==> config.mk <==
export PLATFORM = ihp-sg13g2
export DESIGN_NAME = writeback_bus_arbiter
export DESIGN_NICKNAME = d
export VERILOG_FILES = /design/src/rtl/cpu_pkg.sv /design/src/rtl/rr_priority_picker.sv /design/src/rtl/writeback_bus_arbiter.sv
export SDC_FILE = /design/constraint.sdc
export NUM_CORES = 1
export LEC_CHECK = 0
export BUFFER_PORTS_ARGS = -buffer_cell sg13g2_buf_2
export CAP_MARGIN = 30
export CORE_ASPECT_RATIO = 1.1
export CORE_MARGIN = 20
export CORE_UTILIZATION = 59
export CTS_CLUSTER_SIZE = 7
export DETAILED_ROUTE_END_ITERATION = 7
export HOLD_SLACK_MARGIN = 0.08
export PLACE_DENSITY = 0.87
export SYNTH_ARGS = -nofsm -noshare
export SYNTH_HDL_FRONTEND = slang
export SYNTH_SLANG_ARGS = --single-unit
==> constraint.sdc <==
create_clock -name clk -period 4.2 [get_ports clk]
set_clock_uncertainty 0.15 [all_clocks]
set_input_delay 0.63 -clock clk [delete_from_list [all_inputs] [get_ports clk]]
set_output_delay 0.63 -clock clk [all_outputs]
set_load 0.05 [all_outputs]
==> src/rtl/cpu_pkg.sv <==
// Shared CPU-wide constants and the writeback broadcast bus type.
package cpu_pkg;

  // Virtual register id width.
  localparam int unsigned VREG_W = 5;
  // Result data width.
  localparam int unsigned DATA_W = 32;

  // One writeback broadcast: valid, destination tag and result value.
  typedef struct packed {
    logic              en;
    logic [VREG_W-1:0] vregid;
    logic [DATA_W-1:0] val;
  } wb_bus_t;

endpackage

==> src/rtl/rr_priority_picker.sv <==
// Round-robin priority picker: grants the first requesting slot at or after ptr,
// wrapping modulo N. Purely combinational so issue-select logic can reuse it.
module rr_priority_picker #(
  parameter int unsigned N    = 4,
  parameter int unsigned PtrW = (N > 1) ? $clog2(N) : 1
) (
  input  logic [N-1:0]    req,
  input  logic [PtrW-1:0] ptr,
  output logic [N-1:0]    grant,
  output logic [PtrW-1:0] grant_idx,
  output logic            any
);

  // Walk the slots in rotated order starting at ptr; the first hit wins.
  always_comb begin
    logic [PtrW:0]   sum;
    logic [PtrW-1:0] idx;
    grant     = '0;
    grant_idx = '0;
    any       = 1'b0;
    sum       = '0;
    idx       = '0;
    for (int unsigned k = 0; k < N; k++) begin
      // Explicit wrap keeps non-power-of-two N correct.
      sum = {1'b0, ptr} + (PtrW+1)'(k);
      if (sum >= (PtrW+1)'(N)) begin
        sum = sum - (PtrW+1)'(N);
      end
      idx = sum[PtrW-1:0];
      if (!any && req[idx]) begin
        grant[idx] = 1'b1;
        grant_idx  = idx;
        any        = 1'b1;
      end
    end
  end

endmodule

==> src/rtl/writeback_bus_arbiter.sv <==
// Writeback bus arbiter: shares one registered writeback broadcast slot between
// NUM_REQ result producers. Each producer owns a single-entry holding register;
// a round-robin picker drains one entry per advancing cycle onto wb_*.
module writeback_bus_arbiter #(
  parameter int unsigned NUM_REQ = 4,
  parameter int unsigned VREG_W  = cpu_pkg::VREG_W,
  parameter int unsigned DATA_W  = cpu_pkg::DATA_W
) (
  input  logic                        clk,
  input  logic                        rst,
  input  logic                        hci_rdy,
  input  logic                        flush,
  input  logic [NUM_REQ-1:0]          req_valid,
  input  logic [NUM_REQ*VREG_W-1:0]   req_vregid,
  input  logic [NUM_REQ*DATA_W-1:0]   req_val,
  output logic [NUM_REQ-1:0]          req_ready,
  output logic                        wb_en,
  output logic [VREG_W-1:0]           wb_vregid,
  output logic [DATA_W-1:0]           wb_val,
  output logic                        busy
);

  localparam int unsigned     PtrW    = (NUM_REQ > 1) ? $clog2(NUM_REQ) : 1;
  localparam logic [PtrW-1:0] LastIdx = PtrW'(NUM_REQ - 1);

  // Holding registers, one per requester.
  logic [NUM_REQ-1:0] hold_valid_q;
  logic [VREG_W-1:0]  hold_vregid_q [NUM_REQ];
  logic [DATA_W-1:0]  hold_val_q    [NUM_REQ];

  // Round-robin start point for the next pick.
  logic [PtrW-1:0] rr_ptr_q;

  // Registered broadcast.
  logic              wb_en_q;
  logic [VREG_W-1:0] wb_vregid_q;
  logic [DATA_W-1:0] wb_val_q;

  // Picker results.
  logic [NUM_REQ-1:0] grant;
  logic [PtrW-1:0]    grant_idx;
  logic               has_grant;

  logic               advance;
  logic [NUM_REQ-1:0] accept;

  rr_priority_picker #(
    .N    (NUM_REQ),
    .PtrW (PtrW)
  ) u_picker (
    .req       (hold_valid_q),
    .ptr       (rr_ptr_q),
    .grant     (grant),
    .grant_idx (grant_idx),
    .any       (has_grant)
  );

  // A normal edge happens only when nothing of higher priority intervenes.
  assign advance = !rst && !flush && hci_rdy;

  // A slot accepts when empty, or when it is draining this very edge.
  assign req_ready = advance ? (~hold_valid_q | grant) : '0;
  assign accept    = req_valid & req_ready;
  assign busy      = |hold_valid_q;

  // Control state: slot occupancy, round-robin pointer and broadcast valid.
  always_ff @(posedge clk) begin
    if (rst) begin
      hold_valid_q <= '0;
      rr_ptr_q     <= '0;
      wb_en_q      <= 1'b0;
    end else if (flush) begin
      hold_valid_q <= '0;
      rr_ptr_q     <= '0;
      wb_en_q      <= 1'b0;
    end else if (hci_rdy) begin
      wb_en_q <= has_grant;
      if (has_grant) begin
        rr_ptr_q <= (grant_idx == LastIdx) ? '0 : grant_idx + 1'b1;
      end
      // A refill of a draining slot wins over the clear.
      hold_valid_q <= (hold_valid_q & ~grant) | accept;
    end
  end

  // Holding payload: captured on accept, otherwise kept; occupancy is tracked separately.
  always_ff @(posedge clk) begin
    for (int i = 0; i < NUM_REQ; i++) begin
      if (accept[i]) begin
        hold_vregid_q[i] <= req_vregid[i*VREG_W +: VREG_W];
        hold_val_q[i]    <= req_val[i*DATA_W +: DATA_W];
      end
    end
  end

  // Broadcast payload: loaded from the granted slot; kept across idle, stall and flush.
  always_ff @(posedge clk) begin
    if (rst) begin
      wb_vregid_q <= '0;
      wb_val_q    <= '0;
    end else if (advance && has_grant) begin
      wb_vregid_q <= hold_vregid_q[grant_idx];
      wb_val_q    <= hold_val_q[grant_idx];
    end
  end

  assign wb_en     = wb_en_q;
  assign wb_vregid = wb_vregid_q;
  assign wb_val    = wb_val_q;

endmodule
---- Word-level counts from Yosys, hierarchy flattened ----
Memories as Yosys holds them, arrays and structs flattened. A register that Yosys moved wholly into a read port is not among the register bits.
Cells that the tools add are included.
word-level totals
  memories ................................ 2
  output and inout bits ................... 43
  RAM bits ................................ 148
  word-level logic and storage cells ...... 95
  bits in registers ....................... 7
memories
  memory         depth  width  rd ports  clocked after memory_dff  wr ports  line                         source
  hold_val_q     4      32     1         1                         4         writeback_bus_arbiter.sv:29  logic [DATA_W-1:0] hold_val_q [NUM_REQ];
  hold_vregid_q  4      5      1         1                         4         writeback_bus_arbiter.sv:28  logic [VREG_W-1:0] hold_vregid_q [NUM_REQ];
cells by class
  multiplexer cells ....................... 42
  reduce and logical (&&, ||, !) cells .... 18
  eq/ne operators ......................... 1
  $add $sub $neg .......................... 8
  bitwise logic cells ..................... 9
  order comparisons ....................... 12
operators with widths
  kind                                                                          count
  1-bit 2-to-1 mux                                                              20
  4-bit 2-to-1 mux                                                              5
  4-bit bitwise OR                                                              5
  2-bit 2-to-1 mux                                                              9
  2-bit by 3-bit less-than comparator with 1-bit output, second input constant  4
  1-bit logical AND                                                             10
  3-bit >= comparator, second input constant                                    3
  4-bit AND                                                                     2
  1-bit binary-select mux with 2-bit select                                     4
  1-bit demux with 2-bit select                                                 4
  2-bit by 1-bit >= comparator with 1-bit output, second input constant         4
  4-bit NOT                                                                     2
  2-bit by 1-bit subtractor with 2-bit output, second input constant            4
  2-bit by 2-bit adder with 3-bit output, second input constant                 2
  1-bit logical NOT                                                             5
  4-bit OR reduction                                                            1
  2-bit by 1-bit adder with 3-bit output, second input constant                 1
  2-bit by 3-bit >= comparator with 1-bit output, second input constant         1
  2-bit by 1-bit adder with 2-bit output, second input constant                 1
  2-bit equality test, second input constant                                    1
  2-bit AND reduction                                                           1
  2-bit OR reduction                                                            1

---- Logic depth before layout (Yosys ltp) ----
  word-level depth ........................ 19
  depth in mapped cells ................... 10

---- Modules after synthesis ----
From an unflattened synthesis, not the netlist that was laid out.
unflattened totals
  cells, all modules ...................... 562
  area total of the unflattened synthesis .. 16062.7 um^2
by module, submodules not included
  module                 cells each  times used  area an instance (um^2)
  writeback_bus_arbiter  527         1           15745.2
  rr_priority_picker     35          1           317.5

---- Least setup slack after synthesis ----
OpenSTA, ideal clock, no wires.
  path kind ............................... input port to output port
  from .................................... in hci_rdy
  to ...................................... out req_ready[1]
  cell stages on the path ................. 3
  path buffers ............................ 1
  slack ................................... 2185 ps
  arrival ................................. 1235 ps
  path through ............................ buf_1 -> nand2_1 -> a21oi_1
between the ends
  longest elaborated chain between the ends .. 2
ends and longest elaborated chain
  what               line                         source
  start, declared    writeback_bus_arbiter.sv:11  input logic hci_rdy,
  1-bit logical AND  writeback_bus_arbiter.sv:59  assign advance = !rst && !flush && hci_rdy;
  4-bit 2-to-1 mux   writeback_bus_arbiter.sv:62  assign req_ready = advance ? (~hold_valid_q | grant) : '0;
  end, declared      writeback_bus_arbiter.sv:16  output logic [NUM_REQ-1:0] req_ready,
Every way passes these cells.

---- Final worst setup path ----
  from .................................... reg hold_valid_q[1]
  to ...................................... out req_ready[3]
between the ends
  longest elaborated chain between the ends .. 14
ends and longest elaborated chain
  what                                       line                         source
  start, declared                            writeback_bus_arbiter.sv:27  logic [NUM_REQ-1:0] hold_valid_q;
  start signal, assigned                     writeback_bus_arbiter.sv:82  hold_valid_q <= (hold_valid_q & ~grant) | accept;
  1-bit binary-select mux with 2-bit select  rr_priority_picker.sv:30     if (!any && req[idx]) begin
  1-bit 2-to-1 mux (implied by the code)     rr_priority_picker.sv:30
  1-bit 2-to-1 mux                           rr_priority_picker.sv:30
  1-bit logical NOT                          rr_priority_picker.sv:30
  1-bit logical AND                          rr_priority_picker.sv:30
  1-bit 2-to-1 mux                           rr_priority_picker.sv:30
  1-bit logical NOT                          rr_priority_picker.sv:30
  1-bit logical AND                          rr_priority_picker.sv:30
  1-bit 2-to-1 mux                           rr_priority_picker.sv:30
  1-bit logical NOT                          rr_priority_picker.sv:30
  1-bit logical AND                          rr_priority_picker.sv:30
  4-bit 2-to-1 mux *                         rr_priority_picker.sv:30
  4-bit bitwise OR *                         writeback_bus_arbiter.sv:62
  4-bit 2-to-1 mux *                         writeback_bus_arbiter.sv:62
Mark *: on every way between the ends. The rest lies on a longest branch, timed or not. The select of a mux whose other input is x is not followed.

==> impl_metrics.ini <==
[timing]
fmax_mhz = 392
setup_tns_ps = 0
finalSetupViolCount = 0
drv_fanout = 1
drv_slew = 0
hold_ws_ps = 165
hold_viol_final = 0
slew_headroom_pct = 81.7
rsz0062_at_grt = no
worst_slew_pin_slew_ps = 459
setup_ws_ps = 1650
fin_crit_ps = 2550
fin_crit_sh_pct = 60.8

[floorplan]
taps = 0
core_um2 = 26900
rows = 45
die_x_um = 198
num_io_pins = 199
dieArea_um2 = 42500
die_h_um = 214
initial_core_util_pct = 60.6

[pwr]
p_int_mw = 4.29
p_switching_mw = 0.894
pwr-share-clk_pct = 32.4
p_leak_nw = 565
power.total_mw = 5.18
power_density_nw_per_um2 = 253
ir_drop_uv = 3440
pwr-share-comb_pct = 9.3
switching_share_pct = 17.3
power.share.sequential_pct = 58.3

[clock_network]
cts.reportedPaths.clkPinSlew_ps = 30
cts_setup_buffers = 0
postCtsHoldBufs = 0
cts_resized = 0
htreeDepth = 5
clkSinkCount = 192
cts-buffers-inserted = 49
clock_path_buffers = 3
cts_root_buf = buf_8
clk-insertion-delay-late_ps = 370
cts_tree = done

[worst_hold_path]
hp-start = hold_val_q[1][2]$_DFFE_PP_
whs_path_depth = 1
min_to = hold_val_q[1][2]$_DFFE_PP_
hold_path.class = flop to flop

[route]
wl_metal4_um = 963
drt_iter0_markers = 329
vias = 6565
avgRoutedWirePerCell_um = 28.1
metal3_length_um = 14100
viasPerCell = 5.43
drt.antenna.violating_nets = 0
metal2_length_um = 18800
drcViolationCount = 0
drt_first_pass_iters = 5
routed_wl_um = 33900

[worst_setup_path]
r2r_end = wb_val[13]$_SDFFE_PP0P_
cp_max_fo = 7
worst_ep_required_time_ps = 3420
r2r-start = hold_valid_q[1]$_SDFFE_PP0P_
ff2ff_setup_slack_ps = 1840
cp-start-kind = flop
critPathKind = flop to output pin
worst-endpoint-arrival_ps = 1770
r2r_cells = 11
end_kind = output pin

[outcome]
violations = fanout limit
status = complete, but fails checks

[yosys]
yosysWarningCount = 1
yosysTopAreaCell = dfrbpq_1
yosys.area.top_type_share_pct = 57.8
syn-cell-area_um2 = 16300
synth_seq_area_share_pct = 57.8
synth.avg_cell_area_um2 = 21.3
ys_seq_elements = 192
yosys_most_used_dff = dfrbpq_1
syn-instance-count = 763
synth_cell_types = 27
synth_area_leaders = dfrbpq_1, mux2_1, nand2_1, a21oi_1, a21o_1

[finish]
multiInputGateArea_um2 = 5910
seq_area_um2 = 9410
postLayoutCoreUtil_pct = 76.3
drive_above_1_share_pct = 21.1
fin_nets = 1366
n_fill_cell = 1038
diodes = 0
area_delta_synth_final_pct = 26.0
stdcell_area_um2 = 20500
finalNonFillerCells = 1208

[placement]
place_ws_ps = 1890
placed_area_um2 = 19000
port_buffers = 198
hpwl_um = 26700
place.gp.congestion = 0.553
place_inst = 1159

[global_route]
grt_pass1_wl_um = 50800
grt_use_total_pct = 10.7
grt_max_degree = 17
overflow = 0
antenna_found_initial = 0
grt_pass1_vias = 6992

[run]
max-cap-violations = 0
## placed cells by master, fill, tap and decap left out
master	synthesis	routed
a21o_1	38	38
a21oi_1	82	82
a21oi_2	1	1
a221oi_1	2	2
and2_1	38	38
buf_1	6	64
buf_16	3	16
buf_2	16	198
buf_8	15	33
dfrbpq_1	192	192
inv_1	6	6
mux2_1	148	148
nand2_1	120	120
nand2b_1	2	2
nand2b_2	1	1
nand3_1	38	38
nor2_1	9	9
nor2_2	2	2
nor2b_1	3	3
nor2b_2	2	2
nor3_1	4	4
nor4_1	1	1
nor4_2	2	2
o21ai_1	10	10
or2_1	4	4
tiehi	1	192
## worst max-delay path, cell delays in order, from the launching register on
cell      delay [ps]
dfrbpq_1         220
buf_1            150
a21o_1           100
a21oi_1           60
o21ai_1          380
nand2b_2         210
a21oi_1           90
buf_2            180
## cells in the mapped netlist, types with 9 or more instances
cell	instances
a21o_1	38
a21oi_1	82
and2_1	38
buf_2	16
buf_4	17
buf_8	15
dfrbpq_1	192
mux2_1	148
nand2_1	120
nand3_1	38
nor2_1	9
o21ai_1	10
## state kept, by name, indices dropped and copies added, names as in the netlist
| name | flops |
|---|---|
| hold_valid_q | 4 |
| wb_en | 1 |
| wb_vregid | 5 |
| wb_val | 32 |
| rr_ptr_q | 2 |
| hold_vregid_q | 20 |
| hold_val_q | 128 |
## cell families after synthesis
logic type,count (synthesis),share of synthesized area [%]
simple gates,226,11.4
buf+inv,63,5.89
other cells,1,0.0446
compound gates,133,8.36
mux,148,16.5
flops,192,57.8
## area by class of cell
type / count / area share, %
inverter: 6 / 0.159
clock buffer: 49 / 7.34
sequential: 192 / 45.9
tie: 192 / 6.80
timing repair buffer: 262 / 11.0
multi-input combinational: 507 / 28.8
## how the worst max path moves through the flow
stage	to	cells past startpoint	slack, ps	start
2_1_floorplan	req_ready[1]	3	2180	hci_rdy
3_3_place_gp	hold_val_q[1][7]$_DFFE_PP_	8	1970	rst
3_5_place_dp	hold_val_q[1][6]$_DFFE_PP_	8	1890	rst
4_1_cts	req_ready[3]	7	1610	hold_valid_q[1]$_SDFFE_PP0P_
5_1_grt	req_ready[3]	7	1510	hold_valid_q[1]$_SDFFE_PP0P_
6_report	req_ready[3]	7	1650	hold_valid_q[1]$_SDFFE_PP0P_
## layer usage
layer | global-route usage (%) | part of all wire [%]
Metal4 | 0.222 | 2.8
Metal5 | 0 | 0
Metal3 | 15.8 | 42
Metal2 | 28.3 | 56
## power groups by stage
stage / Clock, mW / Sequential [mW] / Combinational, mW
2_1_floorplan: 0 / 3.01 / 0.345
3_3_place_gp: 0 / 3.03 / 0.455
3_5_place_dp: 0 / 3.04 / 0.472
4_1_cts: 1.69 / 3.02 / 0.479
5_1_grt: 1.77 / 3.05 / 0.533
6_report: 1.68 / 3.02 / 0.483
No activity file was read; power rests on OpenSTA's default activity.
